<file path="src/rtl/timer_pwm.sv">
`default_nettype none
// =============================================================================
// Module   : timer_pwm
// Summary  : Double-buffered multi-channel PWM stage fed by the timer core.
//            Define TIMER_PWM_DEADTIME_EN for complementary outputs with dead time.
// Revision : 1.0 - initial release
// =============================================================================
module timer_pwm #(
    parameter int CHANNELS = 4,
    parameter int DEADTIME = 4
) (
    input  logic                     clk,
    input  logic                     rst_n,
    input  logic                     timer_active,
    input  logic                     timer_match,
    input  logic [31:0]              timer_counter,
    input  logic [32*CHANNELS-1:0]   cfg_duty,
    input  logic [CHANNELS-1:0]      cfg_enable,
    input  logic [CHANNELS-1:0]      cfg_polarity,
    input  logic                     cfg_load,
    output logic                     load_pending,
    output logic                     period_end,
`ifdef TIMER_PWM_DEADTIME_EN
    output logic [CHANNELS-1:0]      pwm_out_n,
`endif
    output logic [CHANNELS-1:0]      pwm_out
);

    if (CHANNELS < 1 || CHANNELS > 8 || DEADTIME < 1 || DEADTIME > 255) begin : g_param_check
        $error("timer_pwm: CHANNELS or DEADTIME out of range");
    end

    logic [32*CHANNELS-1:0] r_duty_act;
    logic [32*CHANNELS-1:0] r_duty_shd;
    logic [CHANNELS-1:0]    r_en_act;
    logic [CHANNELS-1:0]    r_en_shd;
    logic [CHANNELS-1:0]    r_pol_act;
    logic [CHANNELS-1:0]    r_pol_shd;
    logic                   r_load_pending;
    logic                   r_period_end;
    logic                   w_commit;
    logic [CHANNELS-1:0]    w_raw;

    // Settings may only change at a period boundary or while the timer is idle.
    assign w_commit = timer_match | ~timer_active;

    always_ff @(posedge clk or negedge rst_n) begin
        if (!rst_n) begin
            r_duty_act     <= '0;
            r_duty_shd     <= '0;
            r_en_act       <= '0;
            r_en_shd       <= '0;
            r_pol_act      <= '0;
            r_pol_shd      <= '0;
            r_load_pending <= 1'b0;
        end else if (cfg_load && w_commit) begin
            r_duty_act     <= cfg_duty;
            r_en_act       <= cfg_enable;
            r_pol_act      <= cfg_polarity;
            r_load_pending <= 1'b0;
        end else if (cfg_load) begin
            r_duty_shd     <= cfg_duty;
            r_en_shd       <= cfg_enable;
            r_pol_shd      <= cfg_polarity;
            r_load_pending <= 1'b1;
        end else if (w_commit && r_load_pending) begin
            r_duty_act     <= r_duty_shd;
            r_en_act       <= r_en_shd;
            r_pol_act      <= r_pol_shd;
            r_load_pending <= 1'b0;
        end
    end

    always_ff @(posedge clk or negedge rst_n) begin
        if (!rst_n) begin
            r_period_end <= 1'b0;
        end else begin
            r_period_end <= timer_match & timer_active;
        end
    end

    for (genvar i = 0; i < CHANNELS; i++) begin : g_raw
        assign w_raw[i] = r_en_act[i] & timer_active &
                          (timer_counter < r_duty_act[32*i +: 32]);
    end

    assign load_pending = r_load_pending;
    assign period_end   = r_period_end;

`ifdef TIMER_PWM_DEADTIME_EN
    localparam logic [1:0] c_low_side    = 2'd0;
    localparam logic [1:0] c_dead        = 2'd1;
    localparam logic [1:0] c_high_side   = 2'd2;
    localparam logic [7:0] c_dead_cycles = 8'(DEADTIME);

    for (genvar i = 0; i < CHANNELS; i++) begin : g_deadtime
        logic [1:0] r_state;
        logic [1:0] w_state_nxt;
        logic [7:0] r_cnt;
        logic [7:0] w_cnt_nxt;
        logic       r_target;
        logic       w_target_nxt;
        logic       w_p;
        logic       w_n;

        always_ff @(posedge clk or negedge rst_n) begin
            if (!rst_n) begin
                r_state  <= c_dead;
                r_cnt    <= c_dead_cycles;
                r_target <= 1'b0;
            end else begin
                r_state  <= w_state_nxt;
                r_cnt    <= w_cnt_nxt;
                r_target <= w_target_nxt;
            end
        end

        // r_target is the side to assert once the dead window expires.
        always_comb begin
            w_state_nxt  = r_state;
            w_cnt_nxt    = r_cnt;
            w_target_nxt = r_target;
            case (r_state)
                c_low_side: begin
                    if (w_raw[i]) begin
                        w_state_nxt  = c_dead;
                        w_cnt_nxt    = c_dead_cycles;
                        w_target_nxt = 1'b1;
                    end
                end
                c_high_side: begin
                    if (!w_raw[i]) begin
                        w_state_nxt  = c_dead;
                        w_cnt_nxt    = c_dead_cycles;
                        w_target_nxt = 1'b0;
                    end
                end
                c_dead: begin
                    if (w_raw[i] != r_target) begin
                        w_cnt_nxt    = c_dead_cycles;
                        w_target_nxt = w_raw[i];
                    end else if (r_cnt <= 8'd1) begin
                        w_state_nxt = r_target ? c_high_side : c_low_side;
                    end else begin
                        w_cnt_nxt = r_cnt - 8'd1;
                    end
                end
                default: begin
                    w_state_nxt  = c_dead;
                    w_cnt_nxt    = c_dead_cycles;
                    w_target_nxt = w_raw[i];
                end
            endcase
        end

        always_comb begin
            w_p = (r_state == c_high_side) ^ r_pol_act[i];
            w_n = (r_state == c_low_side)  ^ r_pol_act[i];
        end

        assign pwm_out[i]   = w_p;
        assign pwm_out_n[i] = w_n;
    end
`else
    logic [CHANNELS-1:0] r_pwm;

    always_ff @(posedge clk or negedge rst_n) begin
        if (!rst_n) begin
            r_pwm <= '0;
        end else begin
            r_pwm <= w_raw ^ r_pol_act;
        end
    end

    assign pwm_out = r_pwm;
`endif

endmodule
`default_nettype wire

</file>
<file path="config.mk">
export PLATFORM = ihp-sg13g2
export DESIGN_NAME = timer_pwm
export DESIGN_NICKNAME = d
export VERILOG_FILES = /design/src/rtl/timer_pwm.sv
export SDC_FILE = /design/constraint.sdc
export NUM_CORES = 1
export LEC_CHECK = 0
export BUFFER_PORTS_ARGS = -buffer_cell sg13g2_buf_2
export CAP_MARGIN = 15
export CORE_MARGIN = 17
export CORE_UTILIZATION = 35
export CTS_BUF_LIST = sg13g2_buf_8
export CTS_CLUSTER_DIAMETER = 50
export CTS_CLUSTER_SIZE = 5
export DETAILED_ROUTE_END_ITERATION = 10
export PLACE_DENSITY_LB_ADDON = 0.15
export SLEW_MARGIN = 20
export SYNTH_ARGS = -nofsm -noshare
export SYNTH_HDL_FRONTEND = slang
export SYNTH_SLANG_ARGS = --single-unit
</file>
<file path="constraint.sdc">
create_clock -name clk -period 1.5 [get_ports clk]
set_input_delay 0.15 -clock clk [delete_from_list [all_inputs] [get_ports clk]]
set_output_delay 0.15 -clock clk [all_outputs]
set_load 0.02 [all_outputs]
</file>
### Word level (Yosys, flattened, before mapping)

Index checks and enable logic that the tools add are counted.

| storage, ports and cells | value |
|---|---|
| bits in registers | 278 |
| logic and storage cells | 45 |

| operators by class | value |
|---|---|
| magnitude comparators | 4 |
| eq/ne operators | 1 |
| mux-type cells | 12 |
| bitwise operators | 13 |
| reductions and logical operators | 6 |

Operators by type and width:

| cell | count |
|---|---|
| 128-bit two-way mux | 3 |
| 32-bit less-than comparator | 4 |
| 4-bit two-way mux | 6 |
| 1-bit AND | 9 |
| 2-bit AND reduction | 2 |
| 4-bit XOR | 1 |
| 1-bit two-way mux | 3 |
| 3-bit nonzero test | 1 |
| 1-bit logical AND | 2 |
| 2-bit by 1-bit inequality test with 1-bit output (second input constant) | 1 |
| 1-bit NOT | 2 |
| 2-bit nonzero test | 1 |
| 1-bit OR | 1 |

### Longest topological paths before layout

Gate-level depths: netlist of the first run.

| logic depth | value |
|---|---|
| depth after elaboration | 6 |
| gate-level depth with buffers | 9 |

### Worst setup path before layout of the first run

OpenSTA, ideal clock, no wires.

| timing path | value |
|---|---|
| path kind | input -> register |
| from | input timer_counter[20] |
| to | register r_pwm[0] (netlist: pwm_out[0]) |
| data arrival time | 1090 ps |
| data required time | 1373 ps |
| path slack | 283 ps |
| cell stages on the path | 9 |
| path through | buf_8 -> or2_1 -> a221oi_1 -> nand4_1 -> nor3_2 -> nand4_1 -> a21oi_2 -> o21ai_1 -> xor2_1 |

| between the ends | value |
|---|---|
| word-level cells in the longest chain between the ends | 3 |

Ends and longest elaborated chain:

| item | line | RTL |
|---|---|---|
| start: declaration | 16 | `input logic [31:0] timer_counter,` |
| 32-bit less-than comparator | 84 | `(timer_counter < r_duty_act[32*i +: 32]);` |
| 1-bit AND | 83 | `assign w_raw[i] = r_en_act[i] & timer_active &` |
| 4-bit XOR | 171 | `r_pwm <= w_raw ^ r_pol_act;` |
| end signal: assignment | 171 |  |
| end: declaration | 165 | `logic [CHANNELS-1:0] r_pwm;` |

No other way between the ends.
A chain may end at the register's enable or synchronous reset.

### Worst setup path after layout of the first run

| timing path | value |
|---|---|
| from | register r_duty_act[103] |
| to | register r_pwm[3] (netlist: pwm_out[3]) |

| between the ends | value |
|---|---|
| word-level cells in the longest chain between the ends | 3 |

Ends and longest elaborated chain:

| item | line | RTL |
|---|---|---|
| start: declaration | 33 | `logic [32*CHANNELS-1:0] r_duty_act;` |
| start signal: assignment | 57 | `r_duty_act <= cfg_duty;` |
| start signal: assignment | 67 | `r_duty_act <= r_duty_shd;` |
| 32-bit less-than comparator | 84 |  |
| 1-bit AND | 83 |  |
| 4-bit XOR | 171 |  |

No other way between the ends.

==> impl_metrics.env, run 1 <==
export IMPL_yosys_cell_count_top_type="o21ai_1"
export IMPL_grt_first_pass_wirelength_um=94920
export IMPL_areaGrowthSynthToFinish_pct=28.30
export IMPL_slew_viol_final=0
export IMPL_nWellTaps=0
export IMPL_clkSinkCount=278
export IMPL_dp_hpwl_um=49490
export IMPL_power_leakage_nw=2716
export IMPL_irDropWorstVdd_mv=12.09
export IMPL_cp_common_cell="o21ai_1"
export IMPL_synthTopCellsByArea="dfrbpq_1 52%, o21ai_1 11%, mux2_1 9.4%"
export IMPL_layout_drive_gt1_share=0.1692
export IMPL_required_ns=1.71
export IMPL_grt_max_degree=17
export IMPL_slowest_delay_ns=0.29
export IMPL_layout_min_cycle_time_ns=1.449
export IMPL_ys_top_cells_by_count="323 x o21ai_1, 278 x dfrbpq_1, 203 x nand2b_1"
export IMPL_rr_worst_depth=9
export IMPL_antenna_found_initial=0
export IMPL_ys_flop_type="dfrbpq_1"
export IMPL_netlist_instances=1530
export IMPL_route_vias_total=12610
export IMPL_min_from="cfg_enable[1]"
export IMPL_placementRows=71
export IMPL_reg2reg_from="r_duty_act[103]"
export IMPL_place_port_buffers=178
export IMPL_setup_tns_final_ns=0
export IMPL_die_height_um=307.8
export IMPL_start_kind="register"
export IMPL_globalplace_congestion=0.5011
export IMPL_clk_pin_slew_worst_paths_ns=0.03
export IMPL_grt_overflow=0
export IMPL_cpMaxStageDelayCell="a221oi_1"
export IMPL_synth_largest_area_cell="dfrbpq_1"
export IMPL_numCtsBuffers=82
export IMPL_p_sw_frac=0.2026
export IMPL_cp_startpoint="r_duty_act[103]"
export IMPL_holdPathStages=2
export IMPL_clockRootBuffer="buf_8"
export IMPL_ant_nets=0
export IMPL_synth_seq_cells=278
export IMPL_yosysWarnings=1
export IMPL_finalNetCount=2233
export IMPL_cap_violations=0
export IMPL_synth_top_area_frac=0.5190
export IMPL_combPwrFrac=0.130
export IMPL_critPathTopFamily="compound AO/OA/AOI/OAI gates"
export IMPL_top_level_ports=179
export IMPL_crit_type="register to register"
export IMPL_finalPower_w=0.02289
export IMPL_worst_path_stages=9
export IMPL_setup_viol=0
export IMPL_synth_cell_type_count=33
export IMPL_min_path_type="input pin to register"
export IMPL_antenna_cells=0
export IMPL_initial_core_util=0.3580
export IMPL_p_seq_frac=0.539
export IMPL_synthesis_nets=1703
export IMPL_cts_buffer_depth=3
export IMPL_crit_path_max_fanout=3
export IMPL_tritoncts="built"
export IMPL_p_int_w=0.01825
export IMPL_cts_htree_levels=4
export IMPL_fin_skew_ns=0.008790
export IMPL_hold_viol=0
export IMPL_status="finished with violations"
export IMPL_maxSlewHeadroom=0.8770
export IMPL_violations="fanout limit"
export IMPL_drt_wirelength_per_cell_um=29.98
export IMPL_holdWs_ns=0.03927
export IMPL_critPathArrivalTime_ns=1.66
export IMPL_crit_chain="nor2b_1, o21ai_1, a21oi_1, o21ai_1, a221oi_1, buf_2, or4_1, nand3_1, xnor2_1"
export IMPL_clkPwrFrac=0.332
export IMPL_post_route_util=0.4594
export IMPL_max_freq_mhz=690.3
export IMPL_power_density_nw_per_um2=679.8
export IMPL_rsz0062_at_grt="yes"
export IMPL_synth_area_um2=26240
export IMPL_drt_pre_antenna_iters=5
export IMPL_grt_pass1_vias=13480
export IMPL_detail_route_vias_per_cell=6.011
export IMPL_fin_crit_sh=0.9658
export IMPL_first_iter_violations=559
export IMPL_clock_latency_ns=0.34
export IMPL_drc=0
export IMPL_core_um2=73300
export IMPL_tightestPinTransition_ns=0.3085
export IMPL_switching_power_w=0.004637
export IMPL_grt_usage=0.08651
export IMPL_syn_avg_cell_area_um2=17.15
export IMPL_dieArea_um2=94760
export IMPL_drv_fanout=1
export IMPL_routed_wl_um=62900
export IMPL_critPathBufInv=1
export IMPL_die_x_um=307.8
export IMPL_seq_area_frac_synth=0.5190
export IMPL_end_kind="register"
final timing paths:
path                       slack [ns]         endpoint
hold reg to reg                  0.28   r_duty_act[61]
hold / removal                   0.04      r_en_shd[1]
max in group asynchronous        0.79  r_duty_act[107]
setup / recovery                 0.05       pwm_out[3]
min in group asynchronous        0.10   r_duty_shd[98]
setup reg to reg                 0.05       pwm_out[3]
kinds of logic after synthesis:
group	after synthesis	synth area share
muxes	136	0.09403
DFF	278	0.5190
xor gates and xnor gates	41	0.02268
and+or+nand+nor	525	0.1729
buffers and inverters	151	0.04639
AOI/OAI and AO/OA	399	0.1450
placed cells by master (no fill, tap or decap), drive strengths merged, types with 3 or more instances in the layout:
| master | instances |
|---|---|
| buf | 516 |
| o21ai | 323 |
| dfrbpq | 278 |
| nand2b | 203 |
| nand2 | 171 |
| mux2 | 136 |
| dlygate4sd3 | 133 |
| inv | 70 |
| nor2b | 36 |
| nor2 | 33 |
| xor2 | 28 |
| a21oi | 28 |
| a221oi | 24 |
| a22oi | 20 |
| nand3 | 17 |
| nand4 | 16 |
| nor3 | 15 |
| xnor2 | 13 |
| nor4 | 9 |
| nand3b | 7 |
| or2 | 5 |
| and2 | 5 |
| a21o | 4 |
| or4 | 3 |
per-stage QoR:
| step | setup WS (ns) | area (µm²) | std cells |
|---|---|---|---|
| after floorplan | 0.2831 | 26240 | 1530 |
| after global placement | -0.1184 | 28890 | 1835 |
| after detailed placement | -0.1291 | 28910 | 1838 |
| after CTS | -0.03653 | 33610 | 2095 |
| after global routing | -0.1470 | 33670 | 2098 |
| final | 0.05133 | 33670 | 2098 |
what timing repair did:
| item | CTS | global route |
|---|---|---|
| setup endpoints to repair | 2 | 4 |
| gates resized for setup | 4 | 5 |
| hold endpoints to repair | 130 | 3 |
| pin swaps | 8 | 11 |
| setup buffers | 5 | 0 |
| hold buffers | 130 | 3 |
registers in the layout (all words and copies together), names as in the netlist:
signal        cells
pwm_out           4
r_duty_shd      128
r_duty_act      128
period_end        1
load_pending      1
r_en_shd          4
r_pol_act         4
r_en_act          4
r_pol_shd         4
power groups by stage:
stage          logic [W]  clock network [W]  registers [W]
2_1_floorplan    0.00182                  0         0.0122
3_3_place_gp     0.00272                  0         0.0124
3_5_place_dp     0.00275                  0         0.0124
4_1_cts          0.00299            0.00764         0.0123
5_1_grt          0.00331            0.00803         0.0125
6_report         0.00297            0.00759         0.0123
layout make-up:
class	count	area [µm²]
Clock inverter	20	123.4
Multi-Input combinational cell	1101	11420
Fill cell	4350	39630
Sequential cell	278	13630
Clock buffer	102	2406
Timing Repair Buffer	547	5815
Inverter	50	279.4
per-layer routing:
layer	up-vias	wire length, µm	GRT usage
Metal1	6583	-	-
Metal2	5858	34020	0.2087
Metal3	167	27860	0.1415
Metal4	4	1014	0.002147
Metal5	-	12	0
No activity file was read; power rests on OpenSTA's default activity.
==> run 2, diff against run 1 <==
--- a/config.mk
+++ b/config.mk
@@ -9,7 +9,7 @@
 export CAP_MARGIN = 15
 export CORE_MARGIN = 17
 export CORE_UTILIZATION = 35
-export CTS_BUF_LIST = sg13g2_buf_8
+export CTS_BUF_LIST = sg13g2_buf_16
 export CTS_CLUSTER_DIAMETER = 50
 export CTS_CLUSTER_SIZE = 5
 export DETAILED_ROUTE_END_ITERATION = 10
==> constraint.sdc (replaced) <==
create_clock -name clk -period 1.5 [get_ports clk]
set_input_delay 0.075 -clock clk [delete_from_list [all_inputs] [get_ports clk]]
set_output_delay 0.075 -clock clk [all_outputs]
set_load 0.02 [all_outputs]
==> impl_metrics.env, run 2 (synthesis gave the netlist of run 1 again) <==
export IMPL_crit_type="register to register"
export IMPL_drt_pre_antenna_iters=5
export IMPL_routed_wl_um=62870
export IMPL_tritoncts="built"
export IMPL_antenna_cells=0
export IMPL_final_cell_count_no_fill=2069
export IMPL_start_kind="register"
export IMPL_fin_skew_ns=0.01364
export IMPL_crit_chain="nor2b_2, nand3b_1, nor3_2, nor4_2, buf_1, buf_1, buf_1, buf_1, a21oi_2, a221oi_1, o21ai_1, xnor2_1"
export IMPL_cts_buffer_depth=3
export IMPL_place_port_buffers=178
export IMPL_clkPwrFrac=0.416
export IMPL_cpMaxStageDelayCell="nor4_2"
export IMPL_end_kind="register"
export IMPL_status="finished with violations"
export IMPL_clock_latency_ns=0.31
export IMPL_violations="fanout limit, setup timing"
export IMPL_grt_pass1_vias=13500
export IMPL_ant_nets=0
export IMPL_drc=0
export IMPL_drt_wirelength_per_cell_um=30.38
export IMPL_layout_drive_gt1_share=0.1643
export IMPL_largestRegisters="r_duty_act (128), r_duty_shd (128)"
export IMPL_placementRows=71
export IMPL_clkSinkCount=278
export IMPL_cap_violations=0
export IMPL_first_iter_violations=650
export IMPL_initial_core_util=0.3580
export IMPL_cp_common_cell="buf_1"
export IMPL_maxSlewHeadroom=0.8807
export IMPL_grt_first_pass_wirelength_um=94630
export IMPL_grt_usage=0.08664
export IMPL_min_path_type="input pin to register"
export IMPL_globalplace_congestion=0.5045
export IMPL_grt_overflow=0
export IMPL_tightestPinTransition_ns=0.2992
export IMPL_layout_min_cycle_time_ns=1.514
export IMPL_setup_ws_ns=-0.01411
export IMPL_required_ns=1.69
export IMPL_numCtsBuffers=79
export IMPL_dp_hpwl_um=49660
export IMPL_hold_viol=0
export IMPL_final_common_cell="o21ai_1"
export IMPL_clk_pin_slew_worst_paths_ns=0.02
export IMPL_dieArea_um2=94760
export IMPL_finalNetCount=2221
export IMPL_route_vias_total=12580
export IMPL_p_int_w=0.02112
export IMPL_detail_route_vias_per_cell=6.082
export IMPL_fin_crit_sh=1.009
export IMPL_irDropWorstVdd_mv=42.78
export IMPL_antenna_found_initial=0
export IMPL_top_level_ports=179
export IMPL_nWellTaps=0
export IMPL_pre_cts_ws_ns=-0.1494
export IMPL_clockRootBuffer="buf_16"
export IMPL_slowest_delay_ns=0.21
export IMPL_drv_fanout=1
export IMPL_crit_path_max_fanout=3
export IMPL_power_leakage_nw=2686
export IMPL_switching_power_w=0.005098
export IMPL_grt_max_degree=17
export IMPL_combPwrFrac=0.114
export IMPL_p_seq_frac=0.470
export IMPL_p_sw_frac=0.1944
export IMPL_max_freq_mhz=660.5
export IMPL_die_height_um=307.8
export IMPL_setup_viol=1
export IMPL_critPathArrivalTime_ns=1.70
export IMPL_rsz0062_at_grt="yes"
export IMPL_power_density_nw_per_um2=751.2
export IMPL_core_um2=73300
export IMPL_cts_htree_levels=4
export IMPL_areaGrowthSynthToFinish_pct=33.00
export IMPL_slew_viol_final=0
export IMPL_dp_cells=1820
export IMPL_final_cell_mix="323 x o21ai_1, 274 x dfrbpq_1, 214 x buf_2"
export IMPL_die_x_um=307.8
[run 2: final cells by class]
| type | instances | area [µm²] |
|---|---|---|
| clock buffers | 81 | 3674 |
| clock inverters | 21 | 130.6 |
| fillers | 4257 | 38400 |
| inverters | 50 | 281.2 |
| multi-input cells | 1101 | 11430 |
| flip-flops and latches | 278 | 13630 |
| repair buffers | 538 | 5763 |
[run 2: worst paths after layout]
path,startpoint,end,slack [ns],depth (start not counted)
setup / recovery,r_duty_act[79],pwm_out[2],-0.01,12
hold / removal,timer_active,period_end,0.04,2
setup reg to reg,r_duty_act[79],pwm_out[2],-0.01,12
hold reg to reg,r_duty_act[32],r_duty_act[32],0.28,2
max in group asynchronous,rst_n,r_duty_shd[86],0.84,4
min in group asynchronous,rst_n,r_duty_shd[36],0.15,2
[run 2: per-stage QoR]
| step | area, µm² | utilization | TNS, ns | power [W] | hold WS [ns] |
|---|---|---|---|---|---|
| final | 34900 | 0.4762 | -0.01411 | 0.02622 | 0.04390 |
| after detailed placement | 28760 | 0.3923 | -0.1494 | 0.01511 | 0.2625 |
| after CTS | 34860 | 0.4756 | -0.06507 | 0.02632 | 0.005107 |
| after global routing | 34900 | 0.4762 | -0.1994 | 0.02711 | 0.0008783 |
| after floorplan | 26240 | - | 0 | 0.01398 | 0.1663 |
| after global placement | 28760 | 0.3923 | -0.1544 | 0.01507 | 0.2550 |
[run 2: repair_timing]
action | CTS | global route
setup buffers | 6 | 4
resized for setup | 4 | 6
pin swaps | 4 | 14
setup endpoints to repair | 1 | 3
hold buffers | 137 | 0
hold endpoints to repair | 159 | 0
[run 2: critical path, delay by kind of cell (launching register included)]
family | cells | cell delay (ns)
xor gates and xnor gates | 1 | 0.12
buffers and inverters | 4 | 0.32
and+or+nand+nor | 4 | 0.47
DFF | 1 | 0.19
AOI/OAI and AO/OA | 3 | 0.31
[run 2: routing by layer]
layer / part of all wire / GRT usage / wire length, µm
Metal5: 0.00019 / 0 / 12
Metal4: 0.017 / 0 / 1063
Metal2: 0.54 / 0.2129 / 34000
Metal3: 0.44 / 0.1403 / 27790
[run 2: power groups by stage]
stage	logic, W	registers (W)	clock network, W
after global placement	0.00270	0.0124	0
after CTS	0.00298	0.0123	0.0110
after detailed placement	0.00272	0.0124	0
final	0.00298	0.0123	0.0109
after floorplan	0.00182	0.0122	0
after global routing	0.00330	0.0125	0.0114
==> run 3, diff against run 2 <==
--- a/config.mk
+++ b/config.mk
@@ -5,7 +5,6 @@
 export SDC_FILE = /design/constraint.sdc
 export NUM_CORES = 1
 export LEC_CHECK = 0
-export BUFFER_PORTS_ARGS = -buffer_cell sg13g2_buf_2
 export CAP_MARGIN = 15
 export CORE_MARGIN = 17
 export CORE_UTILIZATION = 35
@@ -13,6 +12,7 @@
 export CTS_CLUSTER_DIAMETER = 50
 export CTS_CLUSTER_SIZE = 5
 export DETAILED_ROUTE_END_ITERATION = 10
+export DONT_BUFFER_PORTS = 1
 export PLACE_DENSITY_LB_ADDON = 0.15
 export SLEW_MARGIN = 20
 export SYNTH_ARGS = -nofsm -noshare
==> constraint.sdc (replaced) <==
create_clock -name clk -period 1.5 [get_ports clk]
set_input_delay 0.075 -clock clk [delete_from_list [all_inputs] [get_ports clk]]
set_output_delay 0.075 -clock clk [all_outputs]
set_load 0.01 [all_outputs]
==> impl_metrics.env, run 3 (synthesis gave the netlist of run 1 again) <==
export IMPL_routed_wl_um=60800
export IMPL_areaGrowthSynthToFinish_pct=24.04
export IMPL_power_density_nw_per_um2=792.1
export IMPL_p_int_w=0.02096
export IMPL_critPathBufInv=7
export IMPL_grt_overflow=0
export IMPL_initial_core_util=0.3580
export IMPL_place_port_buffers=0
export IMPL_metal4_length_um=937
export IMPL_final_common_cell="o21ai_1"
export IMPL_crit_chain="nor2b_2, o21ai_1, buf_1, buf_1, buf_1, buf_1, buf_1, buf_1, buf_1, o21ai_1, a21oi_1, a221oi_1, o21ai_1, xnor2_1"
export IMPL_regToRegSetupSlack_ns=-0.02
export IMPL_fin_crit_sh=1.013
export IMPL_setup_viol=1
export IMPL_crit_type="register to register"
export IMPL_min_path_type="input pin to asynchronous set/reset pin"
export IMPL_grt_first_pass_wirelength_um=90600
export IMPL_rsz0062_at_grt="yes"
export IMPL_pre_cts_ws_ns=-0.08306
export IMPL_clock_latency_ns=0.31
export IMPL_top_level_ports=179
export IMPL_seqCellArea_um2=13630
export IMPL_crit_path_max_fanout=3
export IMPL_switching_power_w=0.004825
export IMPL_critPathTopFamily="compound AO/OA/AOI/OAI gates"
export IMPL_detail_route_vias_per_cell=6.425
export IMPL_route_vias_total=11570
export IMPL_start_kind="register"
export IMPL_clk_pin_slew_worst_paths_ns=0.02
export IMPL_slew_viol_final=0
export IMPL_drv_fanout=1
export IMPL_setup_ws_ns=-0.01945
export IMPL_die_x_um=307.8
export IMPL_max_freq_mhz=658.1
export IMPL_globalplace_congestion=0.5009
export IMPL_fill_cells=4306
export IMPL_first_iter_violations=522
export IMPL_finalNetCount=1955
export IMPL_layout_drive_gt1_share=0.07607
export IMPL_cpMaxStageDelayCell="a221oi_1"
export IMPL_layout_min_cycle_time_ns=1.519
export IMPL_dp_hpwl_um=43830
export IMPL_drt_pre_antenna_iters=4
export IMPL_drt_wirelength_per_cell_um=33.76
export IMPL_end_kind="register"
export IMPL_antenna_found_initial=0
export IMPL_maxSlewHeadroom=0.8372
export IMPL_fin_skew_ns=0.008847
export IMPL_grt_pass1_vias=12390
export IMPL_cp_common_cell="buf_1"
export IMPL_irDropWorstVdd_mv=32.37
export IMPL_required_ns=1.69
export IMPL_violations="hold timing, fanout limit, setup timing"
export IMPL_largestRegisters="r_duty_act (128), r_duty_shd (128)"
export IMPL_p_sw_frac=0.1871
export IMPL_dr_wl_metal3_um=26870
export IMPL_numCtsBuffers=79
export IMPL_multi_input_area_um2=11420
export IMPL_wl_metal2_um=33000
export IMPL_holdWs_ns=-0.06878
export IMPL_tritoncts="built"
export IMPL_hold_viol=27
export IMPL_cap_violations=0
export IMPL_clkPwrFrac=0.425
export IMPL_grt_usage=0.08326
export IMPL_ant_nets=0
export IMPL_dieArea_um2=94760
export IMPL_final_cell_mix="323 x o21ai_1, 274 x dfrbpq_1, 203 x nand2b_1"
export IMPL_die_height_um=307.8
export IMPL_core_um2=73300
export IMPL_clockRootBuffer="buf_16"
export IMPL_tightestPinTransition_ns=0.4083
export IMPL_drc=0
export IMPL_slowest_delay_ns=0.20
export IMPL_cts_htree_levels=4
export IMPL_status="finished with violations"
export IMPL_p_seq_frac=0.477
export IMPL_placementRows=71
export IMPL_cts_buffer_depth=3
export IMPL_combPwrFrac=0.098
export IMPL_power_leakage_nw=2810
export IMPL_critPathArrivalTime_ns=1.71
export IMPL_nWellTaps=0
export IMPL_clkSinkCount=278
export IMPL_grt_max_degree=279
export IMPL_antenna_cells=0
==> run 3: cell count changes in the layout (fill, tap and decap cells not counted), sizes merged <==
cell,previous run,this run
buf,482,212
dlygate4sd3,137,141
inv,71,69
==> run 3: power groups by stage <==
stage          clock network, W  logic (W)  registers (W)
3_5_place_dp                  0    0.00220         0.0124
3_3_place_gp                  0    0.00219         0.0124
4_1_cts                  0.0110    0.00252         0.0123
5_1_grt                  0.0114    0.00281         0.0125
2_1_floorplan                 0    0.00182         0.0121
6_report                 0.0110    0.00252         0.0123
==> run 3: per-stage QoR <==
stage	power, W	utilization	setup TNS [ns]	cells	instance area [µm²]
floorplan	0.01397	-	0	1530	26240
global placement	0.01454	0.3585	-0.06627	1541	26280
detailed placement	0.01458	0.3586	-0.1260	1542	26280
CTS	0.02587	0.4437	-0.08149	1798	32520
global route	0.02664	0.4441	-0.2851	1801	32550
finish	0.02578	0.4441	-0.01945	1801	32550
==> run 3: timing repair <==
item | 4_1_cts | 5_1_grt
endpoints found under the hold margin | 275 | 0
endpoints found under the setup margin | 3 | 33
gates resized for setup | 6 | 1
hold buffers | 141 | 0
pin swaps | 10 | 10
setup buffers | 15 | 3
==> run 3: final timing paths <==
kind	start	to	cells past startpoint
setup / recovery	r_duty_act[79]	pwm_out[2]	14
hold / removal	rst_n	r_duty_shd[101]	0
setup reg to reg	r_duty_act[79]	pwm_out[2]	14
hold reg to reg	r_duty_act[98]	r_duty_act[98]	2
max in group asynchronous	rst_n	r_duty_shd[123]	0
min in group clk	cfg_load	r_duty_act[74]	3
==> run 3: layout make-up <==
class | count | area share
clock inverters | 19 | 0.004125
flip-flops and latches | 278 | 0.4186
inverters | 50 | 0.008584
clock buffers | 81 | 0.1129
repair buffers | 272 | 0.1051
multi-input cells | 1101 | 0.3508
==> run 3: routing by layer <==
layer,part of all wire,vias to the layer above,track usage
Metal5,0,-,0
Metal2,0.54,5438,0.2048
Metal1,-,6010,-
Metal3,0.44,124,0.1347
Metal4,0.015,0,0
